==> src/rtl/uart_ahb_master.sv <==
// UART-driven AHB-Lite single-word initiator: 8N1 command frames in on rx,
// one bus transfer per frame, status or read data returned on tx.
`timescale 1ns/1ps
module uart_ahb_master #(
  parameter int AWIDTH       = 32,
  parameter int DWIDTH       = 32,
  parameter int CLKS_PER_BIT = 8,
  parameter int TIMEOUT_BITS = 64
) (
  input  logic              hclk,
  input  logic              hresetn,
  input  logic              rx,
  output logic              tx,
  output logic [AWIDTH-1:0] haddr_o,
  output logic [1:0]        htrans_o,
  output logic              hwrite_o,
  output logic [2:0]        hsize_o,
  output logic [2:0]        hburst_o,
  output logic [DWIDTH-1:0] hwdata_o,
  input  logic [DWIDTH-1:0] hrdata_i,
  input  logic              hready_i,
  input  logic              hresp_i,
  output logic              busy_o
);

  localparam logic [15:0] BIT_LAST  = 16'(CLKS_PER_BIT - 1);
  localparam logic [15:0] HALF_LAST = 16'(CLKS_PER_BIT / 2 - 1);
  localparam logic [31:0] TMO_LAST  = 32'(TIMEOUT_BITS * CLKS_PER_BIT - 1);
  localparam logic [7:0]  CMD_WR    = 8'h57;
  localparam logic [7:0]  CMD_RD    = 8'h52;
  localparam logic [7:0]  RSP_OK    = 8'h4B;
  localparam logic [7:0]  RSP_ERR   = 8'h45;
  localparam logic [1:0]  TR_IDLE   = 2'b00;
  localparam logic [1:0]  TR_NONSEQ = 2'b10;

  typedef enum logic [2:0] {
    S_IDLE, S_GET_ADDR, S_GET_DATA, S_AHB_ADDR, S_AHB_DATA, S_SEND_RESP
  } state_t;

  state_t              state_r, state_nx_s;
  logic                rx_meta_r, rx_sync_r, rx_prev_r, rx_busy_r, rx_valid_r;
  logic [3:0]          rx_bit_r;
  logic [15:0]         rx_cnt_r, tx_cnt_r;
  logic [7:0]          rx_shift_r, rx_byte_r, tx_byte_s;
  logic [9:0]          tx_shift_r;
  logic [3:0]          tx_left_r;
  logic                tx_idle_s, tx_load_s;
  logic                is_write_r, resp_err_r;
  logic [1:0]          byte_cnt_r;
  logic [2:0]          resp_left_r;
  logic [31:0]         addr_sh_r, addr_nx_s, tmo_r;
  logic [DWIDTH-1:0]   data_sh_r, data_nx_s, resp_data_r;
  logic [1:0]          htrans_r;
  logic [AWIDTH-1:0]   haddr_r;
  logic                hwrite_r, busy_r;
  logic [DWIDTH-1:0]   hwdata_r;

  assign tx_idle_s = (tx_left_r == 4'd0);
  assign tx        = tx_shift_r[0];
  assign htrans_o  = htrans_r;
  assign haddr_o   = haddr_r;
  assign hwrite_o  = hwrite_r;
  assign hwdata_o  = hwdata_r;
  assign busy_o    = busy_r;
  assign hsize_o   = 3'b010;
  assign hburst_o  = 3'b000;

  // Receiver: synchronize rx, sample mid start bit, then every bit centre.
  always_ff @(posedge hclk or negedge hresetn) begin
    if (!hresetn) begin
      rx_meta_r  <= 1'b1;
      rx_sync_r  <= 1'b1;
      rx_prev_r  <= 1'b1;
      rx_busy_r  <= 1'b0;
      rx_valid_r <= 1'b0;
      rx_bit_r   <= 4'd0;
      rx_cnt_r   <= 16'd0;
      rx_shift_r <= 8'h00;
      rx_byte_r  <= 8'h00;
    end else begin
      rx_meta_r  <= rx;
      rx_sync_r  <= rx_meta_r;
      rx_prev_r  <= rx_sync_r;
      rx_valid_r <= 1'b0;
      if (!rx_busy_r) begin
        if (rx_prev_r && !rx_sync_r) begin
          rx_busy_r <= 1'b1;
          rx_bit_r  <= 4'd0;
          rx_cnt_r  <= 16'd0;
        end
      end else if (rx_cnt_r == ((rx_bit_r == 4'd0) ? HALF_LAST : BIT_LAST)) begin
        rx_cnt_r <= 16'd0;
        rx_bit_r <= rx_bit_r + 4'd1;
        if (rx_bit_r == 4'd0) begin
          if (rx_sync_r) rx_busy_r <= 1'b0;
        end else if (rx_bit_r == 4'd9) begin
          rx_busy_r <= 1'b0;
          if (rx_sync_r) begin
            rx_valid_r <= 1'b1;
            rx_byte_r  <= rx_shift_r;
          end
        end else begin
          rx_shift_r <= {rx_sync_r, rx_shift_r[7:1]};
        end
      end else begin
        rx_cnt_r <= rx_cnt_r + 16'd1;
      end
    end
  end

  // Transmitter: 10-bit frame shifted out LSB first; shifts in ones so idle is high.
  always_ff @(posedge hclk or negedge hresetn) begin
    if (!hresetn) begin
      tx_shift_r <= 10'h3FF;
      tx_cnt_r   <= 16'd0;
      tx_left_r  <= 4'd0;
    end else if (tx_load_s) begin
      tx_shift_r <= {1'b1, tx_byte_s, 1'b0};
      tx_cnt_r   <= 16'd0;
      tx_left_r  <= 4'd10;
    end else if (!tx_idle_s) begin
      if (tx_cnt_r == BIT_LAST) begin
        tx_cnt_r   <= 16'd0;
        tx_shift_r <= {1'b1, tx_shift_r[9:1]};
        tx_left_r  <= tx_left_r - 4'd1;
      end else begin
        tx_cnt_r <= tx_cnt_r + 16'd1;
      end
    end
  end

  // Next-state, response byte selection and field shift values.
  always_comb begin
    state_nx_s = state_r;
    tx_load_s  = 1'b0;
    addr_nx_s  = addr_sh_r;
    data_nx_s  = data_sh_r;
    if (resp_err_r) begin
      tx_byte_s = RSP_ERR;
    end else if (is_write_r) begin
      tx_byte_s = RSP_OK;
    end else begin
      tx_byte_s = resp_data_r[DWIDTH-1 -: 8];
    end
    case (state_r)
      S_IDLE: begin
        if (rx_valid_r && (rx_byte_r == CMD_WR || rx_byte_r == CMD_RD)) state_nx_s = S_GET_ADDR;
        else state_nx_s = S_IDLE;
      end
      S_GET_ADDR: begin
        if (rx_valid_r) begin
          addr_nx_s = {addr_sh_r[23:0], rx_byte_r};
          if (byte_cnt_r == 2'd3) state_nx_s = is_write_r ? S_GET_DATA : S_AHB_ADDR;
          else state_nx_s = S_GET_ADDR;
        end else if (tmo_r == TMO_LAST) begin
          state_nx_s = S_IDLE;
        end else begin
          state_nx_s = S_GET_ADDR;
        end
      end
      S_GET_DATA: begin
        if (rx_valid_r) begin
          data_nx_s = {data_sh_r[DWIDTH-9:0], rx_byte_r};
          if (byte_cnt_r == 2'd3) state_nx_s = S_AHB_ADDR;
          else state_nx_s = S_GET_DATA;
        end else if (tmo_r == TMO_LAST) begin
          state_nx_s = S_IDLE;
        end else begin
          state_nx_s = S_GET_DATA;
        end
      end
      S_AHB_ADDR: state_nx_s = hready_i ? S_AHB_DATA : S_AHB_ADDR;
      S_AHB_DATA: state_nx_s = hready_i ? S_SEND_RESP : S_AHB_DATA;
      S_SEND_RESP: begin
        if (resp_left_r != 3'd0) begin
          tx_load_s = tx_idle_s;
        end else if (tx_idle_s) begin
          state_nx_s = S_IDLE;
        end else begin
          state_nx_s = S_SEND_RESP;
        end
      end
      default: state_nx_s = S_IDLE;
    endcase
  end

  // Control state, frame fields, timeout and response capture.
  always_ff @(posedge hclk or negedge hresetn) begin
    if (!hresetn) begin
      state_r     <= S_IDLE;
      is_write_r  <= 1'b0;
      byte_cnt_r  <= 2'd0;
      addr_sh_r   <= 32'd0;
      data_sh_r   <= '0;
      resp_data_r <= '0;
      resp_err_r  <= 1'b0;
      resp_left_r <= 3'd0;
      tmo_r       <= 32'd0;
    end else begin
      state_r   <= state_nx_s;
      addr_sh_r <= addr_nx_s;
      data_sh_r <= data_nx_s;
      if ((state_r == S_GET_ADDR || state_r == S_GET_DATA) && !rx_valid_r) tmo_r <= tmo_r + 32'd1;
      else tmo_r <= 32'd0;
      case (state_r)
        S_IDLE: begin
          if (state_nx_s == S_GET_ADDR) begin
            is_write_r <= (rx_byte_r == CMD_WR);
            byte_cnt_r <= 2'd0;
          end
        end
        S_GET_ADDR, S_GET_DATA: begin
          if (rx_valid_r) byte_cnt_r <= byte_cnt_r + 2'd1;
        end
        S_AHB_DATA: begin
          if (hready_i) begin
            resp_data_r <= hrdata_i;
            resp_err_r  <= hresp_i;
            resp_left_r <= (hresp_i || is_write_r) ? 3'd1 : 3'd4;
          end
        end
        S_SEND_RESP: begin
          if (tx_load_s) begin
            resp_left_r <= resp_left_r - 3'd1;
            resp_data_r <= {resp_data_r[DWIDTH-9:0], 8'h00};
          end
        end
        default: begin
        end
      endcase
    end
  end

  // Bus outputs registered from the next state so they align with it.
  always_ff @(posedge hclk or negedge hresetn) begin
    if (!hresetn) begin
      htrans_r <= TR_IDLE;
      haddr_r  <= '0;
      hwrite_r <= 1'b0;
      hwdata_r <= '0;
      busy_r   <= 1'b0;
    end else begin
      busy_r   <= (state_nx_s != S_IDLE);
      htrans_r <= (state_nx_s == S_AHB_ADDR) ? TR_NONSEQ : TR_IDLE;
      if (state_r != S_AHB_ADDR && state_nx_s == S_AHB_ADDR) begin
        haddr_r  <= {addr_nx_s[AWIDTH-1:2], 2'b00};
        hwrite_r <= is_write_r;
        hwdata_r <= data_nx_s;
      end
    end
  end

endmodule

==> config.mk <==
export PLATFORM = ihp-sg13g2
export DESIGN_NAME = uart_ahb_master
export DESIGN_NICKNAME = d
export VERILOG_FILES = /design/src/rtl/uart_ahb_master.sv
export SDC_FILE = /design/constraint.sdc
export NUM_CORES = 1
export LEC_CHECK = 0
export BUFFER_PORTS_ARGS = -buffer_cell sg13g2_buf_1
export CAP_MARGIN = 20
export CELL_PAD_IN_SITES_DETAIL_PLACEMENT = 0
export CELL_PAD_IN_SITES_GLOBAL_PLACEMENT = 2
export CORE_ASPECT_RATIO = 1.4
export CORE_MARGIN = 20
export CORE_UTILIZATION = 40
export DETAILED_ROUTE_END_ITERATION = 12
export PLACE_DENSITY_LB_ADDON = 0.1
export SYNTH_ARGS = -nofsm -noshare
export SYNTH_HDL_FRONTEND = slang
export SYNTH_SLANG_ARGS = --single-unit
export TNS_END_PERCENT = 100
==> constraint.sdc <==
create_clock -name hclk -period 1.85 [get_ports hclk]
set_clock_uncertainty 0.2 [all_clocks]
set_input_delay 0.37 -clock hclk [delete_from_list [all_inputs] [get_ports hclk]]
set_output_delay 0.37 -clock hclk [all_outputs]
set_load 0.01 [all_outputs]
; After elaboration in Yosys (flattened, before gate mapping)
; Index checks and enable logic that the tools add are counted.
[word_totals]
out_inout_bits = 75
latch_bits = 0
mem_count = 0
input_bits = 37
ramBits = 0
regBits = 275
word_cells = 145
romBits = 0
[classes]
div_mod_pow = 0
n_eq_ne = 21
muxes = 60
multipliers = 0
add_sub_neg = 7
n_shift = 0
n_reduce_logical = 28
bitwise = 2
n_lt_le_gt_ge = 0
[ops]
columns = op, count
row1 = 2-to-1 mux 32 bit, 7
row2 = 2-to-1 mux 16 bit, 6
row3 = one-hot mux 32 bit (2 select lines), 1
row4 = "adder 16 x 1 -> 16 bit, second input constant", 2
row5 = "adder 32 x 1 -> 32 bit, second input constant", 1
row6 = "== test 32 x 9 -> 1 bit, second input constant", 1
row7 = 2-to-1 mux 10 bit, 3
row8 = 2-to-1 mux 3 bit, 9
row9 = 2-to-1 mux 4 bit, 6
row10 = 2-to-1 mux 1 bit, 18
row11 = one-hot mux 3 bit (6 select lines), 1
row12 = == test 16 x 3 -> 1 bit, 1
row13 = "== test 16 x 3 -> 1 bit, second input constant", 1
row14 = "== test 8 x 7 -> 1 bit, second input constant", 2
row15 = 2-to-1 mux 8 bit, 2
row16 = 2-to-1 mux 2 bit, 5
row17 = AND reduction 2 bit, 5
row18 = "== test 3 x 2 -> 1 bit, second input constant", 3
row19 = logical NOT 4 bit, 2
row20 = "!= test 2 bit, second input constant", 4
row21 = nonzero test 2 bit, 4
row22 = "== test 3 x 1 -> 1 bit, second input constant", 2
row23 = "== test 3 bit, second input constant", 2
row24 = one-hot mux 3 bit (2 select lines), 1
row25 = 19 further kinds, 29

; Logic depth before layout (Yosys ltp)
; Gate-level depths: netlist (run 1).
[logic_depth]
ltp_word = 8
depth_mapped = 10
ltp_nobuf = 6

; Worst setup path after synthesis (run 1)
; No wires, ideal clock.
[synth_timing]
kind = register to register
start = register tmo_r[0]
end = register haddr_r[10] (netlist: haddr_o[10])
required_time_ps = 1528
synth_period_minus_slack_ps = 1611
path_buffers = 3
path_stages_with_launch = 10
setup_ps = 122
arrival_time_ps = 1289
path_slack_ps = 239
cell_sequence = dfrbpq_1 nand4_1 buf_1 nor3_2 nand2b_1 nand4_1 nand4_1 buf_2 buf_4 mux2_1
[synth_via]
elab_chain_len = 6
word_cells_on_any_way = 8
cone_classes = eq/ne: 2 / mux: 5 / reduce/logical: 1
[synth_lines]
columns = element, line_no
row1 = start: declaration, 51  ; logic [31:0] addr_sh_r, addr_nx_s, tmo_r;
row2 = start signal: assignment, 203  ; if ((state_r == S_GET_ADDR || state_r == S_GET_DATA) && !rx_valid_r) tmo_r <= tmo_r + 32'd1;
row3 = == test 32 x 9 -> 1 bit *, "155, 166"
row4 = 2-to-1 mux 1 bit or 2-to-1 mux 2 bit (tied branches), "155, 166"
row5 = 2-to-1 mux 3 bit (on tied branches), "151, 162"
row6 = one-hot mux 3 bit (6 select lines) *, 145  ; case (state_r)
row7 = == test 3 x 2 -> 1 bit *, 245  ; if (state_r != S_AHB_ADDR && state_nx_s == S_AHB_ADDR) begin
row8 = logical AND 1 bit *, 245
row9 = end signal: assignment, 246  ; haddr_r <= {addr_nx_s[AWIDTH-1:2], 2'b00};
row10 = end: declaration, 54  ; logic [AWIDTH-1:0] haddr_r;
; Mark *: on every way between the ends. The rest lies on a longest branch, timed or not.
; A chain may end at the register's enable or synchronous reset.

; Final worst setup path (run 1)
[layout_timing]
start = register tmo_r[22]
end = register hwdata_r[12] (netlist: hwdata_o[12])
[layout_via]
elab_chain_len = 6
word_cells_on_any_way = 8
cone_classes = eq/ne: 2 / mux: 5 / reduce/logical: 1
[layout_lines]
columns = element, line_no
row1 = == test 32 x 9 -> 1 bit *, "155, 166"
row2 = 2-to-1 mux 1 bit or 2-to-1 mux 2 bit (tied branches), "155, 166"
row3 = 2-to-1 mux 3 bit (on tied branches), "151, 162"
row4 = one-hot mux 3 bit (6 select lines) *, 145
row5 = == test 3 x 2 -> 1 bit *, 245
row6 = logical AND 1 bit *, 245
row7 = end signal: assignment, 248  ; hwdata_r <= data_nx_s;
row8 = end: declaration, 56  ; logic [DWIDTH-1:0] hwdata_r;
; Marks and branches as above.

==> results of run 1 <==
## synth_stat cells (3+ instances only)
library cell,number
a22oi_1,3
nand3_1,47
nand2_1,75
xor2_1,27
buf_4,7
nand4_1,19
o21ai_1,48
or2_1,5
nor3_1,13
buf_1,65
or4_1,6
a21oi_1,26
nor2_1,52
a21o_1,15
inv_1,21
nand2b_1,15
dfrbpq_1,273
and4_1,7
nor4_2,4
and2_1,19
xnor2_1,12
buf_2,7
nor2b_1,5
nor4_1,21
mux2_1,188
## cell usage in the layout (no fill, tap or decap), types with 12 or more instances in the layout
cell,Yosys,final
xnor2_1,12,12
nand2b_1,15,15
a21oi_1,26,26
buf_16,1,44
nor3_1,13,13
buf_8,1,21
and2_1,19,19
xor2_1,27,27
mux2_1,188,188
o21ai_1,48,48
buf_1,65,249
nand4_1,19,19
dfrbpq_1,273,271
nand2_1,75,74
buf_2,7,32
a21o_1,15,15
nand3_1,47,47
inv_1,21,22
nor4_1,21,16
nor2_1,52,51
## logic make-up (layout without fill, tap and decap cells)
logic type / after synthesis / after routing / share of synthesized area [%]
other: 2 / 9 / 0.0666
and+or+nand+nor: 297 / 297 / 12.4
AOI/OAI and AO/OA: 93 / 93 / 4.17
buffers and inverters: 102 / 375 / 3.76
DFF: 273 / 273 / 61.4
xor gates and xnor gates: 39 / 39 / 2.60
muxes: 188 / 188 / 15.7
## power breakdown
| part | internal, mW | switching (mW) |
|---|---|---|
| logic | 0.276 | 0.343 |
| registers | 8.25 | 0.111 |
| clock network | 3.56 | 1.74 |
| total | 12.1 | 2.19 |
## metrics by stage
stage          setup TNS (ns)  cell area (sq um)
3_5_place_dp           -11.94              23500
4_1_cts                     0              25700
5_1_grt               -0.0122              25900
2_1_floorplan               0              21800
3_3_place_gp            -9.53              23500
6_report                    0              25900
## path summary, 6_finish.rpt
path | depth (start not counted) | to | from
min in group asynchronous | 1 | haddr_o[11]$_DFFE_PN0P_ | hresetn
min | 3 | resp_data_r[7]$_DFFE_PN0P_ | hrdata_i[7]
max reg2reg | 11 | hwdata_o[12]$_DFFE_PN0P_ | tmo_r[22]$_DFF_PN0_
min reg2reg | 0 | rx_prev_r$_DFF_PN1_ | rx_sync_r$_DFF_PN1_
max in group asynchronous | 4 | resp_data_r[19]$_DFFE_PN0P_ | hresetn
max | 11 | hwdata_o[12]$_DFFE_PN0P_ | tmo_r[22]$_DFF_PN0_
## sequential cells by signal, indices dropped and copies added, names as in the netlist, 8 cells and up
name / flops
addr_sh_r: 32
data_sh_r: 32
hwdata_o: 32
resp_data_r: 32
tmo_r: 32
haddr_o: 30
rx_cnt_r: 16
tx_cnt_r: 16
tx_shift_r: 9
rx_byte_r: 8
rx_shift_r: 8
## worst max-delay path, delay by kind of cell, from the launching register on
family	cells	cell delay, ns
AOI/OAI and AO/OA	1	0.11
buffers and inverters	5	0.50
muxes	1	0.18
DFF	1	0.18
and+or+nand+nor	4	0.45
## area by class of cell
| class | instances | share of cell area [%] |
|---|---|---|
| repair buffers | 303 | 10.1 |
| tie cells | 9 | 0.252 |
| clock buffers | 50 | 8.00 |
| flip-flops and latches | 273 | 51.6 |
| inverters | 21 | 0.441 |
| clock inverters | 1 | 0.0210 |
| multi-input cells | 617 | 29.5 |
## metal layers
layer   track usage [%]  share of wire [%]
Metal3             9.93                 42
Metal5                0                  0
Metal4                0               0.43
Metal2             16.6                 57
## what timing repair did
item | in CTS | in global routing
hold endpoints to repair | 3 | 0
hold buffers | 3 | 0
gates resized for setup | 6 | 21
setup buffers | 6 | 3
pin swaps | 3 | 7
endpoints found under the setup margin | 63 | 73
==> flow_summary.yaml, run 1 <==
outcome:
  outcome: "finished clean"
sta:
  hold_viol: 0
  tightest_slew_ns: 0.335
  setup_viol: 0
  hold_ws_ns: 0.0320
  relSlewSlack_pct: 86.6
  drv_fanout: 0
  max_freq_ghz: 0.569
  slew_violations: 0
  setup_slack_ns: 0.0923
  min_period_over_period_pct: 95.0
  finalCriticalPeriod_ns: 1.76
clock_tree:
  cts.clk_slew.worst_paths_ns: 0.03
  clock_sinks: 273
  clk_latency_ns: 0.31
  clockBufferDepth: 3
  cts-root-buf: "buf_8"
  numCtsBuffers: 44
  h-tree-depth: 3
  cts_tree: "done"
logic_synthesis:
  yosys.area.top_type: "dfrbpq_1"
  synth.area.top_cells: "dfrbpq_1, mux2_1, nand2_1, buf_1, o21ai_1"
  ys.flop_type: "dfrbpq_1"
  syn_area_sq_um: 21800
  yosysSeqAreaShare_pct: 61.4
  ys_seq_elements: 273
  syn_inst: 994
  yosysUniqueCellTypes: 36
  avgSynthCellArea_sq_um: 21.9
  synth_top_area_share_pct: 61.4
  yosysWarnings: 1
route:
  post_drt_wl_per_cell_um: 28.9
  vias_per_cell: 6.05
  postRouteAntennaNets: 0
  drt-metal2-wl_mm: 21.1
  drtPass1Iterations: 6
  wl_metal4_um: 159
  first_iter_violations: 259
  via_count: 7703
  drc: 0
  wl_metal3_mm: 15.5
  wl_mm: 36.8
setup_path:
  reg2reg_slack_ns: 0.09
  cp-start-kind: "flop"
  slowest_delay_ns: 0.18
  cp_max_fo: 4
  worstPathRequired_ns: 1.83
  cp_slowest_cell: "dfrbpq_2"
  path_cells: "nor4_2, buf_2, nand4_1, buf_1, nor4_2, o21ai_1, nand4_1, buf_8, buf_8, buf_1, mux2_1"
  crit_path_end_kind: "flop"
  worstPathArrival_ns: 1.74
  path_class: "flop to flop"
layout:
  ff_latch_area_sq_um: 13400
  drive_gt1_share_pct: 9.34
  fin_util_pct: 48.4
  diodes: 0
  multi_input_area_sq_um: 7650
  area_growth_pct: 18.9
  fin_cells: 1274
  nNetsFinal: 1306
  fill_cells: 3010
floorplanning:
  initial_core_util_pct: 40.7
  dieWidth_um: 237
  fp-row-count: 72
  die_h_um: 316
  tapCellCount: 0
  coreArea_sq_um: 53600
  top_level_ports: 112
  dieArea_sq_um: 75000
place:
  dp_slack_ns: -0.242
  port_buffers: 102
  dp_hpwl_mm: 27.9
  place.gp.congestion: 0.489
  dp.cells: 1212
pwr:
  power_leakage_nw: 1890
  peakVddDrop_mv: 8.12
  power_density_nw_per_um2: 551
  total_power_mw: 14.3
global_route:
  grt_max_degree: 9
  grt_pass1_wl_mm: 56.8
  grt_pass1_vias: 8401
  grt-ovfl-total: 0
  antenna_found_initial: 0
  grt_usage_pct: 6.47
run:
  max_cap_viol_count: 0
min_path:
  hold_class: "primary input to flop"
(Power assumes the default switching activity.)
==> run 2: changes to the inputs <==
--- a/config.mk
+++ b/config.mk
@@ -16,2 +16,3 @@
 export PLACE_DENSITY_LB_ADDON = 0.1
+export REMOVE_ABC_BUFFERS = 1
 export SYNTH_ARGS = -nofsm -noshare
--- a/constraint.sdc
+++ b/constraint.sdc
@@ -4,2 +4,2 @@
 set_output_delay 0.37 -clock hclk [all_outputs]
-set_load 0.01 [all_outputs]
+set_load 0.05 [all_outputs]
==> run 2 against run 1 <==
First-iteration DRC count grew 3.9%. Non-clock buffer count down 36. Critical endpoint is now haddr_o[13]$_DFFE_PN0P_. Critical path type unchanged. Highest routed layer unchanged. Die area stayed put. Final cell count down 2.8%. Fmax up 0.95%. Sequential power is essentially flat. Count of clock-buffer cells in the layout is the same.
==> flow_summary.yaml, run 2 (synthesis gave the netlist of run 1 again) <==
setup_path:
  path_class: "flop to flop"
  cp-start-kind: "flop"
  worstPathRequired_ns: 1.83
  cp_slowest_cell: "dfrbpq_1"
  cp_common_cell: "nand4_1"
  slowest_delay_ns: 0.18
  worstPathArrival_ns: 1.72
  path_cells: "nor4_2, nand4_1, buf_2, o21ai_1, nand4_1, nand4_1, buf_8, buf_8, buf_1, mux2_1"
  crit_path_end_kind: "flop"
  cp_max_fo: 8
outcome:
  outcome: "finished clean"
floorplanning:
  top_level_ports: 112
  fp-row-count: 72
  dieWidth_um: 237
  initial_core_util_pct: 40.7
  dieArea_sq_um: 75000
  tapCellCount: 0
  coreArea_sq_um: 53600
  die_h_um: 316
sta:
  max_freq_ghz: 0.574
  hold_viol: 0
  fin_setup_tns_ns: 0
  finalCriticalPeriod_ns: 1.74
  min_period_over_period_pct: 94.1
  drv_fanout: 0
  relSlewSlack_pct: 88.3
  grt_setup_unrepaired: "false"
  tightest_slew_ns: 0.293
  slew_violations: 0
  setup_viol: 0
route:
  first_iter_violations: 269
  drt-metal2-wl_mm: 20.3
  drc: 0
  wl_mm: 36.2
  vias_per_cell: 6.15
  postRouteAntennaNets: 0
  wl_metal3_mm: 15.7
  drtPass1Iterations: 4
  via_count: 7611
  wl_metal4_um: 190
  post_drt_wl_per_cell_um: 29.3
layout:
  fin_cells: 1238
  ff_latch_area_sq_um: 13400
  area_growth_pct: 17.6
  diodes: 0
  fill_cells: 3029
  fin_area_sq_um: 25600
  drive_gt1_share_pct: 9.53
  multi_input_area_sq_um: 7660
  final_common_cell: "dfrbpq_1"
  mostFrequentLayoutCells: "dfrbpq_1, buf_1, mux2_1"
  nNetsFinal: 1270
pwr:
  power_leakage_nw: 1910
  power_density_nw_per_um2: 559
  peakVddDrop_mv: 11.7
global_route:
  grt_max_degree: 9
  grt-ovfl-total: 0
  grt_pass1_wl_mm: 57.7
  grt_usage_pct: 6.48
  grt_pass1_vias: 8394
  antenna_found_initial: 0
place:
  dpl-instance-area_sq_um: 23400
  dp_hpwl_mm: 27.3
  dp.cells: 1183
  port_buffers: 102
  place.gp.congestion: 0.488
clock_tree:
  clock_sinks: 273
  numCtsBuffers: 44
  cts.clk_slew.worst_paths_ns: 0.03
  cts_tree: "done"
  clk_latency_ns: 0.31
  cts-root-buf: "buf_8"
  clockBufferDepth: 3
  h-tree-depth: 3
min_path:
  hold_class: "primary input to flop"
run:
  max_cap_viol_count: 0
==> run 2: worst paths after layout <==
kind,from,to,slack [ns],cells past startpoint
max,tmo_r[24]$_DFF_PN0_,haddr_o[13]$_DFFE_PN0P_,0.11,10
min,hrdata_i[5],resp_data_r[5]$_DFFE_PN0P_,0.04,3
max reg2reg,tmo_r[24]$_DFF_PN0_,haddr_o[13]$_DFFE_PN0P_,0.11,10
min reg2reg,rx_sync_r$_DFF_PN1_,rx_prev_r$_DFF_PN1_,0.05,0
max in group asynchronous,hresetn,haddr_o[20]$_DFFE_PN0P_,0.75,4
min in group asynchronous,hresetn,addr_sh_r[16]$_DFF_PN0_,0.19,2
==> run 2: what timing repair did <==
action | in CTS | in global routing
pin swaps | 1 | 5
hold endpoints to repair | 2 | 0
setup endpoints to repair | 52 | 105
gates resized for setup | 0 | 16
hold buffers | 2 | 0
setup buffers | 1 | 3
==> run 2: worst max-delay path, delay by kind of cell (launching register included) <==
family                 cells  cell delay, ns
AND/OR/NAND/NOR            4            0.54
buffers and inverters      4            0.40
flip-flops                 1            0.18
multiplexers               1            0.17
AO/OA/AOI/OAI              1            0.12
==> run 2: final cells by class <==
class                      count  share of cell area [%]
sequential                   273                    52.2
multi-input combinational    617                    29.9
timing repair buffer         267                    9.09
clock buffer                  50                    8.09
inverter                      21                   0.446
tie                            9                   0.255
clock inverter                 1                  0.0212
==> run 2: per-layer routing <==
metal / GRT usage (%) / part of all wire, % / vias up
Metal5: 0 / 0 / -
Metal4: 0 / 0.52 / 0
Metal3: 10.3 / 43 / 47
Metal2: 16.2 / 56 / 3422
Metal1: - / - / 4142
==> run 2: metrics by stage <==
step / worst slack (ns) / total power, mW / util, % / hold WS, ns
2_1_floorplan: -3.25 / 8.79 / - / -0.0164
3_5_place_dp: -0.0462 / 9.05 / 43.7 / -0.0130
6_report: 0.109 / 14.3 / 47.8 / 0.0354
4_1_cts: 0.000264 / 14.4 / 47.6 / 0.00985
3_3_place_gp: -0.0410 / 9.05 / 43.7 / -0.0148
5_1_grt: 0.00360 / 14.7 / 47.8 / 0.0140
==> run 2: report_power, final <==
part | switching (mW) | internal, mW
clock | 1.77 | 3.56
combinational | 0.351 | 0.270
sequential | 0.119 | 8.25
==> run 3: changes to the inputs <==
GPL_TIMING_DRIVEN = 0   (was unset)
==> run 3 against run 2 <==
First-iteration DRC count is 17% higher. Setup slack worse by 0.071 ns. Combinational power is 3% lower. Non-clock buffer count is 13 lower. Clock power hardly changed. Largest cell class unchanged.
==> flow_summary.yaml, run 3 (synthesis gave the netlist of run 1 again) <==
setup_path:
  slowest_delay_ns: 0.22
  cp_slowest_cell: "dfrbpq_2"
  rr_worst_depth: 12
  endpoint: "hwdata_o[24]$_DFFE_PN0P_"
  worstPathArrival_ns: 1.80
  cp_common_cell: "buf_16"
  reg2reg_slack_ns: 0.04
  path_class: "flop to flop"
  cp-start-kind: "flop"
  worstPathRequired_ns: 1.83
  r2r-start: "state_r[1]$_DFF_PN0_"
  reg2reg_to: "hwdata_o[24]$_DFFE_PN0P_"
  crit_path_end_kind: "flop"
  cp_max_fo: 8
  crit_start: "state_r[1]$_DFF_PN0_"
  path_cells: "nand2b_1, nor2_2, buf_8, buf_4, a22oi_1, o21ai_1, nand4_1, buf_4, buf_16, buf_16, buf_16, mux2_1"
route:
  postRouteAntennaNets: 0
  vias_per_cell: 6.22
  drc: 0
  post_drt_wl_per_cell_um: 31.2
  via_count: 7622
  first_iter_violations: 315
  drtPass1Iterations: 4
  wl_mm: 38.2
clock_tree:
  cts_tree: "done"
  numCtsBuffers: 44
  clk_latency_ns: 0.31
  clockBufferDepth: 3
  h-tree-depth: 3
  cts.clk_slew.worst_paths_ns: 0.03
  cts-root-buf: "buf_8"
  clock_sinks: 273
floorplanning:
  tapCellCount: 0
  coreArea_sq_um: 53600
  top_level_ports: 112
  die_h_um: 316
  initial_core_util_pct: 40.7
  fp-row-count: 72
  dieWidth_um: 237
  dieArea_sq_um: 75000
min_path:
  hp-start: "hrdata_i[6]"
  hold_class: "primary input to flop"
pwr:
  power_leakage_nw: 1910
  power_density_nw_per_um2: 556
  total_power_mw: 14.3
  peakVddDrop_mv: 11.3
layout:
  diodes: 0
  ff_latch_area_sq_um: 13400
  nNetsFinal: 1257
  area_growth_pct: 18.2
  mostFrequentLayoutCells: "dfrbpq_1, buf_1, mux2_1"
  multi_input_area_sq_um: 7690
  fill_cells: 3003
  drive_gt1_share_pct: 9.63
  final_common_cell: "dfrbpq_1"
global_route:
  grt-ovfl-total: 0
  grt_usage_pct: 6.79
  antenna_found_initial: 0
  grt_pass1_wl_mm: 59.6
  grt_pass1_vias: 8502
  grt_max_degree: 9
sta:
  min_period_over_period_pct: 98.0
  tightest_slew_ns: 0.288
  setup_slack_ns: 0.0378
  drv_fanout: 0
  finalCriticalPeriod_ns: 1.81
  grt_setup_unrepaired: "true"
  slew_violations: 0
  hold_ws_ns: 0.0325
  setup_viol: 0
  max_freq_ghz: 0.552
  hold_viol: 0
  relSlewSlack_pct: 88.5
place:
  port_buffers: 102
  dp_hpwl_mm: 27.5
  place.gp.congestion: 0.487
  dp_slack_ns: -0.852
run:
  max_cap_viol_count: 0
outcome:
  outcome: "finished clean"
run 3: area by class of cell:
class | instances | share of cell area, %
tie | 9 | 0.254
clock buffer | 50 | 8.04
multi-input combinational | 617 | 29.9
inverter | 21 | 0.444
timing repair buffer | 254 | 9.39
clock inverter | 1 | 0.0211
sequential | 273 | 52.0
run 3: critical path: cells and delay by family, from the launching register on:
family | cells | cell delay (ns)
buf+inv | 6 | 0.60
simple gates | 3 | 0.38
flops | 1 | 0.22
compound gates | 2 | 0.15
mux | 1 | 0.13
run 3: power breakdown:
group	switching, mW	internal, mW
registers	0.126	8.25
clock network	1.77	3.56
logic	0.343	0.261
total	2.24	12.1
run 3: worst min path at each step:
stage                                       endpoint  slack [ns]  cells after the start
after global routing      resp_data_r[0]$_DFFE_PN0P_        0.01                      3
after global placement           rx_sync_r$_DFF_PN1_       -0.02                      0
after CTS                 resp_data_r[0]$_DFFE_PN0P_        0.01                      3
final                     resp_data_r[6]$_DFFE_PN0P_        0.03                      3
after detailed placement         rx_sync_r$_DFF_PN1_       -0.02                      0
after floorplan                  rx_sync_r$_DFF_PN1_       -0.02                      0
run 3: through the flow:
stage	area, sq um	instances	util (%)	setup TNS [ns]
floorplan	21100	920	-	-267.28
global placement	21900	1022	40.8	-2048.06
detailed placement	22600	1128	42.3	-52.64
CTS	25300	1209	47.3	0
global route	25800	1225	48.1	-2.08
finish	25800	1225	48.1	0
run 3: metal layers:
layer	routed length [um]	track usage, %	up-vias	part of all wire (%)
Metal1	-	-	4114	-
Metal2	21600	17.2	3475	57
Metal3	16400	10.5	33	43
Metal4	93	0.0231	0	0.24
Metal5	0	0	-	0
run 3: timing repair:
item	CTS	global route
pin swaps	13	12
hold buffers	7	0
endpoints found under the setup margin	128	102
gates resized for setup	60	31
setup buffers	27	21
endpoints found under the hold margin	7	0
